--- config.mk ---
export PLATFORM = asap7
export DESIGN_NAME = uart_cmd_responder
export DESIGN_NICKNAME = d
export VERILOG_FILES = /design/src/rtl/uart_cmd_responder.sv
export SDC_FILE = /design/constraint.sdc
export NUM_CORES = 1
export LEC_CHECK = 0
export BUFFER_PORTS_ARGS = -buffer_cell BUFx2_ASAP7_75t_R
export CAP_MARGIN = 20
export CORE_AREA = 1 1 16.9 17.1
export CORNER = TC
export DETAILED_ROUTE_END_ITERATION = 8
export DIE_AREA = 0 0 17.9 18.1
export PLACE_DENSITY_LB_ADDON = 0.25
export SYNTH_ARGS = -nofsm -noshare
export SYNTH_HDL_FRONTEND = slang
export SYNTH_SLANG_ARGS = --single-unit
--- constraint.sdc ---
# times in ps, capacitances in fF
create_clock -name clk -period 335 [get_ports clk]
set_clock_uncertainty 10 [all_clocks]
set_input_delay 16.75 -clock clk [delete_from_list [all_inputs] [get_ports clk]]
set_output_delay 16.75 -clock clk [all_outputs]
set_load 1 [all_outputs]
--- src/rtl/uart_cmd_responder.sv ---
// uart_cmd_responder: board-side responder for the PC command protocol.
// Receives 4-byte request frames (SYNC, CMD, ADDR, CHK) from the UART receiver,
// optionally reads a 32-bit register, and returns a checksummed response frame
// (RESP, STATUS, [D3 D2 D1 D0], RCHK) through the UART transmitter handshake.
//
// Ports:
//   clk, reset            system clock, synchronous active-high reset
//   rx_data, rx_ready     received byte and its one-cycle valid pulse
//   tx_data, tx_start     byte to send and its one-cycle request pulse
//   tx_busy               transmitter busy flag
//   rd_en, rd_addr        register read strobe and index
//   rd_data               register value, valid the cycle after rd_en
//   state_leds            IDLE=0001, RX=0010, FETCH=0100, TX=1000
//   err_cnt               saturating count of bad frames and timeouts
module uart_cmd_responder #(
    parameter logic [7:0]  SYNC_BYTE   = 8'hA5,
    parameter logic [7:0]  RESP_BYTE   = 8'h5A,
    parameter int unsigned TIMEOUT_CYC = 5_000_000
) (
    input  logic        clk,
    input  logic        reset,
    input  logic [7:0]  rx_data,
    input  logic        rx_ready,
    output logic [7:0]  tx_data,
    output logic        tx_start,
    input  logic        tx_busy,
    output logic        rd_en,
    output logic [3:0]  rd_addr,
    input  logic [31:0] rd_data,
    output logic [3:0]  state_leds,
    output logic [7:0]  err_cnt
);

    localparam int unsigned TMO_W = $clog2(TIMEOUT_CYC + 1);
    localparam logic [TMO_W-1:0] TMO_LAST = TMO_W'(TIMEOUT_CYC - 1);

    localparam logic [7:0] CMD_READ = 8'h01;
    localparam logic [7:0] CMD_PING = 8'h02;
    localparam logic [7:0] ST_OK    = 8'h00;
    localparam logic [7:0] ST_CHK   = 8'hE1;
    localparam logic [7:0] ST_CMD   = 8'hE2;

    localparam logic [3:0] LED_IDLE  = 4'b0001;
    localparam logic [3:0] LED_RX    = 4'b0010;
    localparam logic [3:0] LED_FETCH = 4'b0100;
    localparam logic [3:0] LED_TX    = 4'b1000;

    typedef enum logic [3:0] {
        S_IDLE,
        S_GET_CMD,
        S_GET_ADDR,
        S_GET_CHK,
        S_EVAL,
        S_FETCH_REQ,
        S_FETCH_CAP,
        S_SEND,
        S_WAIT_HI,
        S_WAIT_LO
    } state_t;

    state_t           state;
    logic [7:0]       cmd;
    logic [7:0]       addr;
    logic [7:0]       chk;
    logic [TMO_W-1:0] tmo_cnt;
    logic [55:0]      tx_shift;   // response bytes, next byte in the top octet
    logic [2:0]       byte_cnt;   // response bytes still to be started

    function automatic logic [7:0] sat_inc(input logic [7:0] v);
        return (v == 8'hFF) ? v : v + 8'd1;
    endfunction

    // Frame receive, evaluate, fetch and transmit sequencing.
    always_ff @(posedge clk) begin
        if (reset) begin
            state      <= S_IDLE;
            state_leds <= LED_IDLE;
            tx_data    <= 8'h00;
            tx_start   <= 1'b0;
            rd_en      <= 1'b0;
            rd_addr    <= 4'h0;
            err_cnt    <= 8'h00;
            cmd        <= 8'h00;
            addr       <= 8'h00;
            chk        <= 8'h00;
            tmo_cnt    <= '0;
            tx_shift   <= 56'h0;
            byte_cnt   <= 3'd0;
        end else begin
            tx_start <= 1'b0;
            rd_en    <= 1'b0;

            case (state)
                S_IDLE: begin
                    if (rx_ready && (rx_data == SYNC_BYTE)) begin
                        state      <= S_GET_CMD;
                        state_leds <= LED_RX;
                        tmo_cnt    <= '0;
                    end
                end

                // A received byte always beats a coincident timeout.
                S_GET_CMD, S_GET_ADDR, S_GET_CHK: begin
                    if (rx_ready) begin
                        tmo_cnt <= '0;
                        if (state == S_GET_CMD) begin
                            cmd   <= rx_data;
                            state <= S_GET_ADDR;
                        end else if (state == S_GET_ADDR) begin
                            addr  <= rx_data;
                            state <= S_GET_CHK;
                        end else begin
                            chk   <= rx_data;
                            state <= S_EVAL;
                        end
                    end else if (tmo_cnt == TMO_LAST) begin
                        state      <= S_IDLE;
                        state_leds <= LED_IDLE;
                        err_cnt    <= sat_inc(err_cnt);
                        tmo_cnt    <= '0;
                    end else begin
                        tmo_cnt <= tmo_cnt + TMO_W'(1);
                    end
                end

                // Checksum is judged before the command code.
                S_EVAL: begin
                    if (chk != (cmd ^ addr)) begin
                        tx_shift   <= {RESP_BYTE, ST_CHK, ST_CHK, 32'h0};
                        byte_cnt   <= 3'd3;
                        err_cnt    <= sat_inc(err_cnt);
                        state      <= S_SEND;
                        state_leds <= LED_TX;
                    end else if (cmd == CMD_READ) begin
                        rd_en      <= 1'b1;
                        rd_addr    <= addr[3:0];
                        state      <= S_FETCH_REQ;
                        state_leds <= LED_FETCH;
                    end else if (cmd == CMD_PING) begin
                        tx_shift   <= {RESP_BYTE, ST_OK, ST_OK, 32'h0};
                        byte_cnt   <= 3'd3;
                        state      <= S_SEND;
                        state_leds <= LED_TX;
                    end else begin
                        tx_shift   <= {RESP_BYTE, ST_CMD, ST_CMD, 32'h0};
                        byte_cnt   <= 3'd3;
                        err_cnt    <= sat_inc(err_cnt);
                        state      <= S_SEND;
                        state_leds <= LED_TX;
                    end
                end

                // rd_en is high during this cycle; data arrives next cycle.
                S_FETCH_REQ: begin
                    state <= S_FETCH_CAP;
                end

                S_FETCH_CAP: begin
                    tx_shift   <= {RESP_BYTE, ST_OK, rd_data,
                                   ST_OK ^ rd_data[31:24] ^ rd_data[23:16]
                                         ^ rd_data[15:8]  ^ rd_data[7:0]};
                    byte_cnt   <= 3'd7;
                    state      <= S_SEND;
                    state_leds <= LED_TX;
                end

                S_SEND: begin
                    if (!tx_busy) begin
                        tx_data  <= tx_shift[55:48];
                        tx_shift <= {tx_shift[47:0], 8'h00};
                        byte_cnt <= byte_cnt - 3'd1;
                        tx_start <= 1'b1;
                        state    <= S_WAIT_HI;
                    end
                end

                S_WAIT_HI: begin
                    if (tx_busy) begin
                        state <= S_WAIT_LO;
                    end
                end

                S_WAIT_LO: begin
                    if (!tx_busy) begin
                        if (byte_cnt == 3'd0) begin
                            state      <= S_IDLE;
                            state_leds <= LED_IDLE;
                        end else begin
                            state <= S_SEND;
                        end
                    end
                end

                default: begin
                    state      <= S_IDLE;
                    state_leds <= LED_IDLE;
                end
            endcase
        end
    end

endmodule

==> results of run 1 <==
## per-stage QoR
step           setup slack, ps  instances
6_report                 -30.1       1093
5_1_grt                  -39.9       1093
4_1_cts                  -27.5       1078
3_5_place_dp             -24.3        947
3_3_place_gp             -23.3        947
2_1_floorplan            -34.1        721
## worst max-delay path by stage
| stage | cells after the start | start | endpoint |
|---|---|---|---|
| after floorplan | 7 | tmo_cnt[1] | tmo_cnt[17] |
| after global placement | 8 | addr[4] | tx_shift[39] |
| after detailed placement | 8 | addr[4] | tx_shift[38] |
| after CTS | 8 | cmd[5] | tx_shift[38] |
| after global routing | 10 | cmd[5] | tx_shift[48] |
| final | 10 | cmd[5] | tx_shift[50] |
## placed cells by master (no fill, tap or decap), types with 18 or more instances in the layout
cell | synthesis | final
DFFHQNx1_ASAP7_75t_R | 136 | 136
INVx1_ASAP7_75t_R | 95 | 92
BUFx3_ASAP7_75t_R | 2 | 92
AND2x2_ASAP7_75t_R | 20 | 19
AO21x1_ASAP7_75t_R | 23 | 23
OA211x2_ASAP7_75t_R | 89 | 89
NAND2x1_ASAP7_75t_R | 50 | 49
AO221x1_ASAP7_75t_R | 28 | 28
XNOR2x2_ASAP7_75t_R | 33 | 33
BUFx2_ASAP7_75t_R | 44 | 168
BUFx10_ASAP7_75t_R | 0 | 18
OR3x1_ASAP7_75t_R | 34 | 33
XOR2x2_ASAP7_75t_R | 25 | 25
AND3x1_ASAP7_75t_R | 23 | 22
## flip-flops by register name (all words and copies together), names as in the netlist
signal / flops
chk: 8
err_cnt: 8
tx_data: 8
state_leds: 4
state: 4
rd_en: 1
tmo_cnt: 23
cmd: 8
tx_shift: 56
addr: 8
rd_addr: 4
tx_start: 1
byte_cnt: 3
## power breakdown
group          leakage, uW  internal (uW)  switching (uW)
clock network      0.00714            260             214
logic               0.0896            402             342
registers           0.0300            669            52.7
total                0.127           1330             608
## routing by layer
metal	part of all wire, %	track usage [%]	wire, um	vias up
M7	0	0	0	-
M6	0	0	0	0
M5	2.9	2.09	59	0
M4	7.0	1.85	144	64
M3	48	15.0	973	365
M2	43	18.8	871	4070
M1	-	-	-	3008
## worst reg2reg max path, stage delays in order (launching register included)
cell and delay [ps]:
DFFHQNx1_ASAP7_75t_R 58, XNOR2x2_ASAP7_75t_R 41, XOR2x2_ASAP7_75t_R 27, OR4x1_ASAP7_75t_R 42, OR4x1_ASAP7_75t_R 46, BUFx6f_ASAP7_75t_R 23, NAND2x2_ASAP7_75t_R 14, BUFx4f_ASAP7_75t_R 30
BUFx12f_ASAP7_75t_R 28, OR3x1_ASAP7_75t_R 23, AOI21x1_ASAP7_75t_R 10
## kinds of logic after synthesis
logic type	count (synthesis)	synth area share [%]
AND/OR/NAND/NOR	184	17.1
XOR/XNOR	59	9.60
buffers and inverters	146	8.37
flip-flops	136	40.2
AO/OA/AOI/OAI	196	24.7
## final cells by class
cell class	instances	area, um^2	share of cell area [%]
multi-input combinational	439	51.1	40.5
sequential	136	39.7	31.4
timing repair buffer	273	22.6	17.9
inverter	95	4.20	3.33
clock buffer	21	3.97	3.14
tap	118	3.44	2.73
clock inverter	11	1.27	1.01
## what timing repair did
action	CTS	global route
endpoints found under the setup margin	70	81
pin swaps	24	18
hold endpoints to repair	80	7
gates resized for setup	4	12
cloned	1	0
hold buffers	91	7
setup buffers	7	8
==> impl_results.html, run 1 <==
<table>
<tr><th>Metric</th><th>Value</th></tr>
<tr><th colspan="2">Logic synthesis</th></tr>
<tr><td>Top cells by area, synth</td><td>DFFHQNx1_ASAP7_75t_R, OA211x2_ASAP7_75t_R, XNOR2x2_ASAP7_75t_R, NAND2x1_ASAP7_75t_R, INVx1_ASAP7_75t_R</td></tr>
<tr><td>Flop and latch count out of synthesis</td><td>136</td></tr>
<tr><td>Post-synth top area cell</td><td>DFFHQNx1_ASAP7_75t_R</td></tr>
<tr><td>Ys flop type</td><td>DFFHQNx1_ASAP7_75t_R</td></tr>
<tr><td>Avg Synthesized Cell Area</td><td>0.137 um^2</td></tr>
<tr><td>Warnings from Yosys</td><td>1</td></tr>
<tr><td>Cell area after synthesis</td><td>98.8 um^2</td></tr>
<tr><td>Commonest cells post-synth</td><td>DFFHQNx1_ASAP7_75t_R, INVx1_ASAP7_75t_R, OA211x2_ASAP7_75t_R</td></tr>
<tr><td>Number of different library cells in the post-synthesis netlist</td><td>35</td></tr>
<tr><td>Register area share after synthesis</td><td>40.2%</td></tr>
<tr><td>Async set-or-reset flop fraction in the synthesized netlist</td><td>0%</td></tr>
<tr><td>Post-synth net total</td><td>765</td></tr>
<tr><td>Portion of synthesized cell area occupied by the leading cell type</td><td>40.2%</td></tr>
<tr><td>Synthesized instance count</td><td>721</td></tr>
<tr><td>Top-count cell post-synth</td><td>DFFHQNx1_ASAP7_75t_R</td></tr>
<tr><th colspan="2">Placement</th></tr>
<tr><td>RePlAce Congestion</td><td>0.555</td></tr>
<tr><td>HPWL after detailed placement</td><td>1400 um</td></tr>
<tr><td>Count of port buffers added during placement</td><td>69</td></tr>
<tr><td>Cell area after placement</td><td>112 um^2</td></tr>
<tr><th colspan="2">Timing</th></tr>
<tr><td>Final period demand of the worst path</td><td>365 ps</td></tr>
<tr><td>Tcrit/Tclk final</td><td>109%</td></tr>
<tr><td>Final hold vios</td><td>0</td></tr>
<tr><td>Min Hold Slack</td><td>2.48 ps</td></tr>
<tr><td>Number of pins exceeding their max-slew limit in the final report</td><td>0</td></tr>
<tr><td>Final-report setup violation count</td><td>71</td></tr>
<tr><td>Least-Margin Pin Slew</td><td>118 ps</td></tr>
<tr><td>Worst rel slew slack</td><td>63.1%</td></tr>
<tr><td>Least setup slack across all paths after layout</td><td>-30.1 ps</td></tr>
<tr><td>RSZ-0062 raised after global routing</td><td>true</td></tr>
<tr><td>Highest attainable clock frequency</td><td>2740 MHz</td></tr>
<tr><td>Accumulated negative setup slack</td><td>-1477 ps</td></tr>
<tr><th colspan="2">Die</th></tr>
<tr><td>Starting utilization of the core area</td><td>39.2%</td></tr>
<tr><td>Number of I/O pins</td><td>70</td></tr>
<tr><td>Die footprint</td><td>324 um^2</td></tr>
<tr><td>Placeable Area</td><td>252 um^2</td></tr>
<tr><td>Die Width</td><td>17.9 um</td></tr>
<tr><td>Number of cell rows</td><td>59</td></tr>
<tr><td>Die height</td><td>18.1 um</td></tr>
<tr><th colspan="2">Global routing</th></tr>
<tr><td>Pin count of the biggest net entering global routing</td><td>57</td></tr>
<tr><td>First-pass GRT wire length</td><td>3310 um</td></tr>
<tr><td>Total overflow reported by the global router</td><td>0</td></tr>
<tr><td>Vias in the first global route</td><td>6990</td></tr>
<tr><td>GRT Util Overall</td><td>7.73%</td></tr>
<tr><th colspan="2">Power</th></tr>
<tr><td>Post-layout power</td><td>1940 uW</td></tr>
<tr><td>Pleak</td><td>0.127 uW</td></tr>
<tr><td>Power density over the cells</td><td>15400 nW/um^2</td></tr>
<tr><td>Peak supply drop</td><td>0.00511 V</td></tr>
<tr><th colspan="2">Setup path</th></tr>
<tr><td>End of the worst register-to-register path</td><td>tx_shift[50]</td></tr>
<tr><td>CP Cell Sequence</td><td>XNOR2x2 -&gt; XOR2x2 -&gt; OR4x1 -&gt; OR4x1 -&gt; BUFx6f -&gt; NAND2x2 -&gt; BUFx4f -&gt; BUFx12f -&gt; OR3x1 -&gt; AOI21x1</td></tr>
<tr><td>Critical path arrival</td><td>428 ps</td></tr>
<tr><td>Largest driver fanout on the critical path</td><td>18</td></tr>
<tr><td>Crit path required time</td><td>398 ps</td></tr>
<tr><td>Buffers and inverters on the worst path</td><td>3</td></tr>
<tr><td>Launching element type of the critical path</td><td>flop</td></tr>
<tr><td>Category of the worst setup path capture point</td><td>flop</td></tr>
<tr><td>Worst stage delay on the critical path</td><td>58 ps</td></tr>
<tr><td>Critical path class</td><td>reg2reg</td></tr>
<tr><td>Cells on worst reg2reg path</td><td>10</td></tr>
<tr><td>Worst setup slack for register-to-register paths</td><td>-30 ps</td></tr>
<tr><td>Worst R2R Start</td><td>cmd[5]</td></tr>
<tr><td>Most numerous cell on the critical path</td><td>OR4x1_ASAP7_75t_R</td></tr>
<tr><td>Critical path's top delay family</td><td>simple AND/OR/NAND/NOR gates</td></tr>
<tr><td>CP max stage cell</td><td>DFFHQNx1_ASAP7_75t_R</td></tr>
<tr><th colspan="2">Finish</th></tr>
<tr><td>Design Area, Final</td><td>126 um^2</td></tr>
<tr><td># fillers</td><td>1248</td></tr>
<tr><td>Core utilization of the finished layout</td><td>50.1%</td></tr>
<tr><td>Layout overhead on the synthesized area</td><td>27.8%</td></tr>
<tr><td>Number of nets in the layout</td><td>1006</td></tr>
<tr><td>Number of antenna repair diodes</td><td>0</td></tr>
<tr><td>Fraction of layout instances using a drive strength above 1</td><td>51.7%</td></tr>
<tr><th colspan="2">Drt</th></tr>
<tr><td>Sum of routed wire length over all layers</td><td>2050 um</td></tr>
<tr><td>Routed length per placed instance</td><td>1.87 um</td></tr>
<tr><td>Vias</td><td>7507</td></tr>
<tr><td>Residual DRC</td><td>0</td></tr>
<tr><td>Post-detailed-route via-to-cell ratio</td><td>6.87</td></tr>
<tr><td>Pre-Repair DR Iteration Count</td><td>4</td></tr>
<tr><td>Routed Antenna Nets</td><td>0</td></tr>
<tr><td>DRC marker count from the first detailed-route iteration</td><td>174</td></tr>
<tr><th colspan="2">CTS</th></tr>
<tr><td>Total clock buffers created by CTS</td><td>17</td></tr>
<tr><td>Clock Tree Buf Depth</td><td>2</td></tr>
<tr><td>Latest clock arrival within the worst-skew pair</td><td>85 ps</td></tr>
<tr><td>Clock tree from TritonCTS</td><td>done</td></tr>
<tr><td>Clock root cell</td><td>BUFx4_ASAP7_75t_R</td></tr>
<tr><td>Number of clock sinks seen by CTS</td><td>136</td></tr>
<tr><td>Count of H-tree levels built during CTS</td><td>4</td></tr>
<tr><td>CTS clk-pin slew, worst paths</td><td>18 ps</td></tr>
<tr><th colspan="2">Min path</th></tr>
<tr><td>Hold-critical path depth</td><td>4</td></tr>
<tr><td>Class of the tightest hold or removal check</td><td>in2reg</td></tr>
<tr><td>Worst min-delay path endpoint</td><td>tmo_cnt[20]</td></tr>
<tr><td>Startpoint of the worst hold path</td><td>reset</td></tr>
<tr><th colspan="2">Status</th></tr>
<tr><td>Status</td><td>finished with violations</td></tr>
<tr><td>Violations in the final reports</td><td>setup timing</td></tr>
<tr><th colspan="2">Run</th></tr>
<tr><td>Number of maximum-capacitance violations</td><td>0</td></tr>
</table>
Note: power is estimated with default switching activity, not from simulation.
==> run 2: changes to the inputs <==
CORE_AREA = 1 1 17.9 18.1   (was 1 1 16.9 17.1)
DIE_AREA = 0 0 18.9 19.1   (was 0 0 17.9 18.1)
REMOVE_ABC_BUFFERS = 1   (was unset)
==> impl_results.html, run 2 (synthesis gave the netlist of run 1 again) <==
<table>
<tr><th>Metric</th><th>Value</th></tr>
<tr><th colspan="2">Finish</th></tr>
<tr><td>Layout overhead on the synthesized area</td><td>30.8%</td></tr>
<tr><td>Commonest cells after routing, fill and taps aside</td><td>BUFx2_ASAP7_75t_R, DFFHQNx1_ASAP7_75t_R, BUFx3_ASAP7_75t_R</td></tr>
<tr><td>Post-route insts no fill</td><td>1116 (+2.1%)</td></tr>
<tr><td>Registers with the most flip-flops</td><td>tx_shift: 56 flops, tmo_cnt: 23 flops</td></tr>
<tr><td>Number of antenna repair diodes</td><td>0 (unchanged)</td></tr>
<tr><td>Fraction of layout instances using a drive strength above 1</td><td>52.1% (+0.43 points)</td></tr>
<tr><td>Core utilization of the finished layout</td><td>45.1% (-5.0 points)</td></tr>
<tr><td>Most common cell after layout, fill and taps aside</td><td>BUFx2_ASAP7_75t_R</td></tr>
<tr><td>Total area of sequential cells</td><td>39.7 um^2 (unchanged)</td></tr>
<tr><td>Design Area, Final</td><td>129 um^2 (+2.3%)</td></tr>
<tr><td>Combined area of the multi-input logic cells</td><td>51.0 um^2 (-0.23%)</td></tr>
<tr><td>Max FFs per register</td><td>56 (unchanged)</td></tr>
<tr><td># fillers</td><td>1433 (+15%)</td></tr>
<tr><td>Number of nets in the layout</td><td>1021 (+1.5%)</td></tr>
<tr><td>Register containing the most flip-flops in the final layout</td><td>tx_shift</td></tr>
<tr><th colspan="2">Min path</th></tr>
<tr><td>Class of the tightest hold or removal check</td><td>in2reg</td></tr>
<tr><td>Hold-critical path depth</td><td>6 (+2)</td></tr>
<tr><td>Startpoint of the worst hold path</td><td>rd_data[29]</td></tr>
<tr><td>Worst min-delay path endpoint</td><td>tx_shift[37]</td></tr>
<tr><th colspan="2">CTS</th></tr>
<tr><td>Count of H-tree levels built during CTS</td><td>4 (unchanged)</td></tr>
<tr><td>Clock root cell</td><td>BUFx4_ASAP7_75t_R</td></tr>
<tr><td>Clock tree from TritonCTS</td><td>done</td></tr>
<tr><td>Total clock buffers created by CTS</td><td>17 (unchanged)</td></tr>
<tr><td>Clock Tree Buf Depth</td><td>2 (unchanged)</td></tr>
<tr><td>CTS clk-pin slew, worst paths</td><td>18 ps (about the same)</td></tr>
<tr><td>Latest clock arrival within the worst-skew pair</td><td>87 ps (+2 ps)</td></tr>
<tr><td>Number of clock sinks seen by CTS</td><td>136 (unchanged)</td></tr>
<tr><th colspan="2">Drt</th></tr>
<tr><td>DRC marker count from the first detailed-route iteration</td><td>187 (+7.5%)</td></tr>
<tr><td>Vias</td><td>7469 (-0.51%)</td></tr>
<tr><td>Routed length per placed instance</td><td>1.81 um (-3.4%)</td></tr>
<tr><td>Post-detailed-route via-to-cell ratio</td><td>6.69 (-2.6%)</td></tr>
<tr><td>Sum of routed wire length over all layers</td><td>2020 um (-1.4%)</td></tr>
<tr><td>Routed Antenna Nets</td><td>0 (unchanged)</td></tr>
<tr><td>Residual DRC</td><td>0 (unchanged)</td></tr>
<tr><td>Pre-Repair DR Iteration Count</td><td>4 (unchanged)</td></tr>
<tr><th colspan="2">Setup path</th></tr>
<tr><td>Cells on worst reg2reg path</td><td>7 (-3)</td></tr>
<tr><td>Worst setup slack for register-to-register paths</td><td>-25 ps (+5 ps)</td></tr>
<tr><td>Launching element type of the critical path</td><td>flop</td></tr>
<tr><td>CP Cell Sequence</td><td>XNOR2x2 -&gt; XOR2x2 -&gt; OR4x1 -&gt; OR4x2 -&gt; AND2x4 -&gt; OA211x2 -&gt; AOI221x1</td></tr>
<tr><td>CP max stage cell</td><td>OR4x2_ASAP7_75t_R</td></tr>
<tr><td>Critical path arrival</td><td>414 ps (-13 ps)</td></tr>
<tr><td>Worst R2R Start</td><td>addr[6]</td></tr>
<tr><td>Category of the worst setup path capture point</td><td>flop</td></tr>
<tr><td>Largest driver fanout on the critical path</td><td>6 (-12)</td></tr>
<tr><td>Worst stage delay on the critical path</td><td>58 ps (about the same)</td></tr>
<tr><td>End of the worst register-to-register path</td><td>tx_shift[47]</td></tr>
<tr><td>Crit path required time</td><td>389 ps (-9 ps)</td></tr>
<tr><td>Critical path class</td><td>reg2reg</td></tr>
<tr><th colspan="2">Die</th></tr>
<tr><td>Die height</td><td>19.1 um (+5.5%)</td></tr>
<tr><td>Number of I/O pins</td><td>70 (unchanged)</td></tr>
<tr><td>Die footprint</td><td>361 um^2 (+11%)</td></tr>
<tr><td>Placeable Area</td><td>287 um^2 (+14%)</td></tr>
<tr><td>Starting utilization of the core area</td><td>34.5% (-4.7 points)</td></tr>
<tr><td>Number of cell rows</td><td>63 (+6.8%)</td></tr>
<tr><td>Die Width</td><td>18.9 um (+5.6%)</td></tr>
<tr><th colspan="2">Global routing</th></tr>
<tr><td>First-pass GRT wire length</td><td>3280 um (-0.97%)</td></tr>
<tr><td>Pin count of the biggest net entering global routing</td><td>88 (+54%)</td></tr>
<tr><td>Vias in the first global route</td><td>7051 (+0.87%)</td></tr>
<tr><td>Total overflow reported by the global router</td><td>0 (unchanged)</td></tr>
<tr><td>GRT Util Overall</td><td>6.87% (-0.86 points)</td></tr>
<tr><th colspan="2">Timing</th></tr>
<tr><td>Least setup slack across all paths after layout</td><td>-25.5 ps (+4.63 ps)</td></tr>
<tr><td>Worst rel slew slack</td><td>15.9% (-47 points)</td></tr>
<tr><td>RSZ-0062 raised after global routing</td><td>true</td></tr>
<tr><td>Accumulated negative setup slack</td><td>-1111 ps (+366 ps)</td></tr>
<tr><td>Final-report setup violation count</td><td>66 (-7.0%)</td></tr>
<tr><td>Least-Margin Pin Slew</td><td>269 ps (+151 ps)</td></tr>
<tr><td>Final hold vios</td><td>0 (unchanged)</td></tr>
<tr><td>Tcrit/Tclk final</td><td>108% (-1.4 points)</td></tr>
<tr><td>Highest attainable clock frequency</td><td>2770 MHz (+1.3%)</td></tr>
<tr><td>Number of pins exceeding their max-slew limit in the final report</td><td>0 (unchanged)</td></tr>
<tr><td>Final period demand of the worst path</td><td>360 ps (-4.63 ps)</td></tr>
<tr><th colspan="2">Power</th></tr>
<tr><td>Net switching share of the total power</td><td>30.9% (-0.48 points)</td></tr>
<tr><td>Peak supply drop</td><td>0.00517 V (+1.2%)</td></tr>
<tr><td>Internal cell power</td><td>1420 uW (+6.8%)</td></tr>
<tr><td>Pleak</td><td>0.130 uW (+2.5%)</td></tr>
<tr><td>Power density over the cells</td><td>15900 nW/um^2 (+3.6%)</td></tr>
<tr><td>Combinational fraction of design power</td><td>37.8% (-0.5 points)</td></tr>
<tr><td>Clock power share</td><td>27.3% (+2.9 points)</td></tr>
<tr><td>Net Sw Power</td><td>635 uW (+4.4%)</td></tr>
<tr><td>Relative contribution of sequential cells to total power</td><td>34.9% (-2.3 points)</td></tr>
<tr><th colspan="2">Placement</th></tr>
<tr><td>RePlAce Congestion</td><td>0.538 (-3.1%)</td></tr>
<tr><td>Pre-CTS WS</td><td>-24.0 ps (+0.280 ps)</td></tr>
<tr><td>Count of port buffers added during placement</td><td>69 (unchanged)</td></tr>
<tr><td>Inst Count DP</td><td>967 (+2.1%)</td></tr>
<tr><td>HPWL after detailed placement</td><td>1340 um (-4.2%)</td></tr>
<tr><td>Cell area after placement</td><td>113 um^2 (+1.2%)</td></tr>
<tr><th colspan="2">Run</th></tr>
<tr><td>Number of maximum-capacitance violations</td><td>0 (unchanged)</td></tr>
<tr><th colspan="2">Status</th></tr>
<tr><td>Status</td><td>finished with violations</td></tr>
<tr><td>Violations in the final reports</td><td>setup timing</td></tr>
</table>
## run 2: cell types whose count changed in the layout (fill, tap and decap cells not counted), sizes merged
cell,before,now
INV,105,103
CKINVDC,1,4
BUF,294,308
## run 2: power by group through the flow
stage	sequential (uW)	combinational (uW)	clock [uW]
2_1_floorplan	748	485	0
3_3_place_gp	737	712	0
3_5_place_dp	737	712	0
4_1_cts	719	762	566
5_1_grt	723	816	582
6_report	718	777	561
## run 2: per-stage QoR
step / power, uW / hold slack, ps
after floorplan: 1230 / 1.46
after global placement: 1450 / 43.2
after detailed placement: 1450 / 43.3
after CTS: 2050 / 0.159
after global routing: 2120 / 0.777
final: 2060 / 3.16
## run 2: final cells by class
type	count	area share, %
clock buffer	20	3.62
clock inverter	12	1.70
inverter	95	3.24
multi-input combinational	439	39.5
sequential	136	30.7
tap	126	2.84
timing repair buffer	288	18.4
## run 2: worst max-delay path by stage
stage            start           end  slack, ps  depth (start not counted)
2_1_floorplan   cmd[1]  tx_shift[10]       -123                          7
3_3_place_gp   addr[4]  tx_shift[25]        -20                          8
3_5_place_dp    cmd[4]  tx_shift[17]        -24                          8
4_1_cts         cmd[4]  tx_shift[35]        -24                          8
5_1_grt         cmd[4]  tx_shift[35]        -34                          8
6_report       addr[6]  tx_shift[47]        -25                          7
## run 2: what timing repair did
| action | CTS | global route |
|---|---|---|
| setup buffers | 9 | 6 |
| hold buffers | 98 | 3 |
| endpoints found under the setup margin | 74 | 76 |
| pin swaps | 23 | 13 |
| resized for setup | 9 | 2 |
| cloned | 1 | 1 |
| hold endpoints to repair | 87 | 3 |
## run 2: per-layer routing
metal | up-vias | routed length [um] | GRT usage (%)
M1 | 3037 | - | -
M5 | 0 | 38 | 1.59
M7 | - | 0 | 0
M4 | 45 | 110 | 1.85
M6 | 0 | 0 | 0
M3 | 278 | 957 | 13.4
M2 | 4109 | 914 | 16.6
## run 2: worst max-delay path, delay by kind of cell, from the launching register on
family                    cells  cell delay (ps)
and+or+nand+nor               3              130
xor gates and xnor gates      2               67
DFF                           1               57
AOI/OAI and AO/OA             2               69
==> run 3: changes to the inputs <==
ABC_AREA = 0   (was unset)
CAP_MARGIN = 10   (was 20)
CORE_AREA = 1 1 18.9 17.3   (was 1 1 17.9 18.1)
DIE_AREA = 0 0 19.9 18.3   (was 0 0 18.9 19.1)
==> impl_results.html, run 3 (synthesis gave the netlist of run 1 again) <==
<table>
<tr><th>Metric</th><th>Value</th></tr>
<tr><th colspan="2">Power</th></tr>
<tr><td>Relative contribution of sequential cells to total power</td><td>34.6% (-0.3 points)</td></tr>
<tr><td>Internal cell power</td><td>1460 uW (+3.1%)</td></tr>
<tr><td>Power density over the cells</td><td>16100 nW/um^2 (+0.84%)</td></tr>
<tr><td>Clock power share</td><td>28.2% (+0.9 points)</td></tr>
<tr><td>Peak supply drop</td><td>0.00452 V (-12%)</td></tr>
<tr><td>Net Sw Power</td><td>614 uW (-3.3%)</td></tr>
<tr><td>Pleak</td><td>0.132 uW (+1.7%)</td></tr>
<tr><td>Net switching share of the total power</td><td>29.5% (-1.4 points)</td></tr>
<tr><td>Combinational fraction of design power</td><td>37.1% (-0.7 points)</td></tr>
<tr><th colspan="2">Timing</th></tr>
<tr><td>RSZ-0062 raised after global routing</td><td>true</td></tr>
<tr><td>Number of pins exceeding their max-slew limit in the final report</td><td>0 (unchanged)</td></tr>
<tr><td>Final-report setup violation count</td><td>72 (+9.1%)</td></tr>
<tr><td>Tcrit/Tclk final</td><td>107% (-0.33 points)</td></tr>
<tr><td>Worst rel slew slack</td><td>54.1% (+38 points)</td></tr>
<tr><td>Highest attainable clock frequency</td><td>2780 MHz (+0.31%)</td></tr>
<tr><td>Least setup slack across all paths after layout</td><td>-24.4 ps (+1.10 ps)</td></tr>
<tr><td>Final period demand of the worst path</td><td>359 ps (-1.10 ps)</td></tr>
<tr><td>Final hold vios</td><td>0 (unchanged)</td></tr>
<tr><td>Least-Margin Pin Slew</td><td>147 ps (-122 ps)</td></tr>
<tr><td>Accumulated negative setup slack</td><td>-1058 ps (+52.6 ps)</td></tr>
<tr><th colspan="2">Global routing</th></tr>
<tr><td>Vias in the first global route</td><td>6782 (-3.8%)</td></tr>
<tr><td>GRT Util Overall</td><td>6.86% (-0.0089 points)</td></tr>
<tr><td>Pin count of the biggest net entering global routing</td><td>57 (-35%)</td></tr>
<tr><td>First-pass GRT wire length</td><td>3270 um (-0.12%)</td></tr>
<tr><td>Total overflow reported by the global router</td><td>0 (unchanged)</td></tr>
<tr><th colspan="2">Status</th></tr>
<tr><td>Status</td><td>finished with violations</td></tr>
<tr><td>Violations in the final reports</td><td>setup timing</td></tr>
<tr><th colspan="2">Placement</th></tr>
<tr><td>RePlAce Congestion</td><td>0.531 (-1.2%)</td></tr>
<tr><td>Count of port buffers added during placement</td><td>69 (unchanged)</td></tr>
<tr><td>Inst Count DP</td><td>961 (-0.62%)</td></tr>
<tr><td>HPWL after detailed placement</td><td>1350 um (+0.93%)</td></tr>
<tr><td>Cell area after placement</td><td>113 um^2 (about the same)</td></tr>
<tr><td>Pre-CTS WS</td><td>-23.0 ps (+1.00 ps)</td></tr>
<tr><th colspan="2">Finish</th></tr>
<tr><td>Register containing the most flip-flops in the final layout</td><td>tx_shift</td></tr>
<tr><td>Registers with the most flip-flops</td><td>tx_shift: 56 flops, tmo_cnt: 23 flops</td></tr>
<tr><td>Number of nets in the layout</td><td>1023 (+0.20%)</td></tr>
<tr><td>Post-route insts no fill</td><td>1112 (-0.36%)</td></tr>
<tr><td>Max FFs per register</td><td>56 (unchanged)</td></tr>
<tr><td>Number of antenna repair diodes</td><td>0 (unchanged)</td></tr>
<tr><td>Total area of sequential cells</td><td>39.7 um^2 (unchanged)</td></tr>
<tr><td>Layout overhead on the synthesized area</td><td>31.1%</td></tr>
<tr><td># fillers</td><td>1424 (-0.63%)</td></tr>
<tr><td>Fraction of layout instances using a drive strength above 1</td><td>52.3% (+0.20 points)</td></tr>
<tr><td>Combined area of the multi-input logic cells</td><td>51.1 um^2 (+0.37%)</td></tr>
<tr><td>Commonest cells after routing, fill and taps aside</td><td>BUFx2_ASAP7_75t_R, DFFHQNx1_ASAP7_75t_R, BUFx3_ASAP7_75t_R</td></tr>
<tr><td>Most common cell after layout, fill and taps aside</td><td>BUFx2_ASAP7_75t_R</td></tr>
<tr><td>Design Area, Final</td><td>130 um^2 (+0.27%)</td></tr>
<tr><th colspan="2">Drt</th></tr>
<tr><td>Routed Antenna Nets</td><td>0 (unchanged)</td></tr>
<tr><td>Routed length per placed instance</td><td>1.86 um (+2.8%)</td></tr>
<tr><td>Vias</td><td>7458 (-0.15%)</td></tr>
<tr><td>Residual DRC</td><td>0 (unchanged)</td></tr>
<tr><td>DRC marker count from the first detailed-route iteration</td><td>239 (+28%)</td></tr>
<tr><td>Post-detailed-route via-to-cell ratio</td><td>6.71 (+0.21%)</td></tr>
<tr><td>Pre-Repair DR Iteration Count</td><td>4 (unchanged)</td></tr>
<tr><td>Sum of routed wire length over all layers</td><td>2070 um (+2.5%)</td></tr>
<tr><th colspan="2">CTS</th></tr>
<tr><td>Latest clock arrival within the worst-skew pair</td><td>86 ps (about the same)</td></tr>
<tr><td>Clock tree from TritonCTS</td><td>done</td></tr>
<tr><td>Count of H-tree levels built during CTS</td><td>4 (unchanged)</td></tr>
<tr><td>CTS clk-pin slew, worst paths</td><td>17 ps (-2 ps)</td></tr>
<tr><td>Number of clock sinks seen by CTS</td><td>136 (unchanged)</td></tr>
<tr><td>Clock Tree Buf Depth</td><td>2 (unchanged)</td></tr>
<tr><td>Total clock buffers created by CTS</td><td>17 (unchanged)</td></tr>
<tr><td>Clock root cell</td><td>BUFx4_ASAP7_75t_R</td></tr>
<tr><th colspan="2">Setup path</th></tr>
<tr><td>Largest driver fanout on the critical path</td><td>18 (+12)</td></tr>
<tr><td>Crit path required time</td><td>398 ps (+9 ps)</td></tr>
<tr><td>Critical path arrival</td><td>423 ps (+8 ps)</td></tr>
<tr><td>Launching element type of the critical path</td><td>flop</td></tr>
<tr><td>Critical path class</td><td>reg2reg</td></tr>
<tr><td>Category of the worst setup path capture point</td><td>flop</td></tr>
<tr><th colspan="2">Die</th></tr>
<tr><td>Starting utilization of the core area</td><td>34.1% (-0.35 points)</td></tr>
<tr><td>Number of cell rows</td><td>60 (-4.8%)</td></tr>
<tr><td>Number of I/O pins</td><td>70 (unchanged)</td></tr>
<tr><td>Placeable Area</td><td>290 um^2 (+1.0%)</td></tr>
<tr><td>Die Width</td><td>19.9 um (+5.3%)</td></tr>
<tr><td>Die height</td><td>18.3 um (-4.2%)</td></tr>
<tr><td>Die footprint</td><td>364 um^2 (+0.88%)</td></tr>
<tr><th colspan="2">Min path</th></tr>
<tr><td>Class of the tightest hold or removal check</td><td>in2reg</td></tr>
<tr><th colspan="2">Run</th></tr>
<tr><td>Number of maximum-capacitance violations</td><td>0 (unchanged)</td></tr>
</table>
-- run 3: cell count changes in the layout (fill, tap and decap cells not counted), moves of 3 or more --
cell,change
BUFx3_ASAP7_75t_R,-3
NAND2x2_ASAP7_75t_R,+3
NAND2x1_ASAP7_75t_R,-3
BUFx6f_ASAP7_75t_R,+6
-- run 3: what timing repair did --
action                                  4_1_cts  5_1_grt
resized for setup                             8       10
hold buffers                                 97        5
endpoints found under the setup margin       70       82
cloned                                        1        2
setup buffers                                 8        6
hold endpoints to repair                     89        5
pin swaps                                    36       11
-- run 3: per-stage QoR --
stage                     util, %  hold WS [ps]  total power, uW
after global placement       39.0          42.0             1450
final                        44.7         0.315             2080
after CTS                    44.2        0.0535             2080
after detailed placement     39.0          42.0             1450
after floorplan                 -          1.46             1230
after global routing         44.7          1.52             2150
-- run 3: path summary, 6_finish.rpt --
check / from / end / slack (ps) / depth (start not counted)
max: cmd[4] / tx_shift[42] / -24 / 9
min: reset / tmo_cnt[4] / 0.3 / 5
max reg2reg: cmd[4] / tx_shift[42] / -24 / 9
min reg2reg: err_cnt[7] / err_cnt[7] / 44 / 1
-- run 3: area by class of cell --
class	instances	area share, %
Clock buffer	25	4.41
Tap cell	120	2.70
Inverter	95	3.23
Clock inverter	7	0.856
Multi-Input combinational cell	440	39.5
Sequential cell	136	30.6
Timing Repair Buffer	289	18.7
-- run 3: critical path, stage by stage (launching register included) --
cell and delay (ps):
DFFHQNx1_ASAP7_75t_R 58, XNOR2x2_ASAP7_75t_R 41, XOR2x2_ASAP7_75t_R 27, OR4x1_ASAP7_75t_R 43, OR4x1_ASAP7_75t_R 52, NAND2x2_ASAP7_75t_R 26, BUFx6f_ASAP7_75t_R 29, BUFx12f_ASAP7_75t_R 24
OR3x1_ASAP7_75t_R 21, AOI21x1_ASAP7_75t_R 10
-- run 3: power by group through the flow --
stage,Clock [uW],Combinational [uW],Sequential [uW]
6_report,587,772,720
5_1_grt,609,811,726
4_1_cts,594,767,720
3_5_place_dp,0,715,736
3_3_place_gp,0,716,737
2_1_floorplan,0,485,748
-- run 3: per-layer routing --
| layer | up-vias | GRT usage (%) | routed length [um] |
|---|---|---|---|
| M7 | - | 0 | 0 |
| M6 | 0 | 0 | 0 |
| M5 | 0 | 1.83 | 49 |
| M4 | 56 | 1.85 | 141 |
| M3 | 315 | 13.2 | 971 |
| M2 | 4044 | 16.8 | 907 |
| M1 | 3043 | - | - |
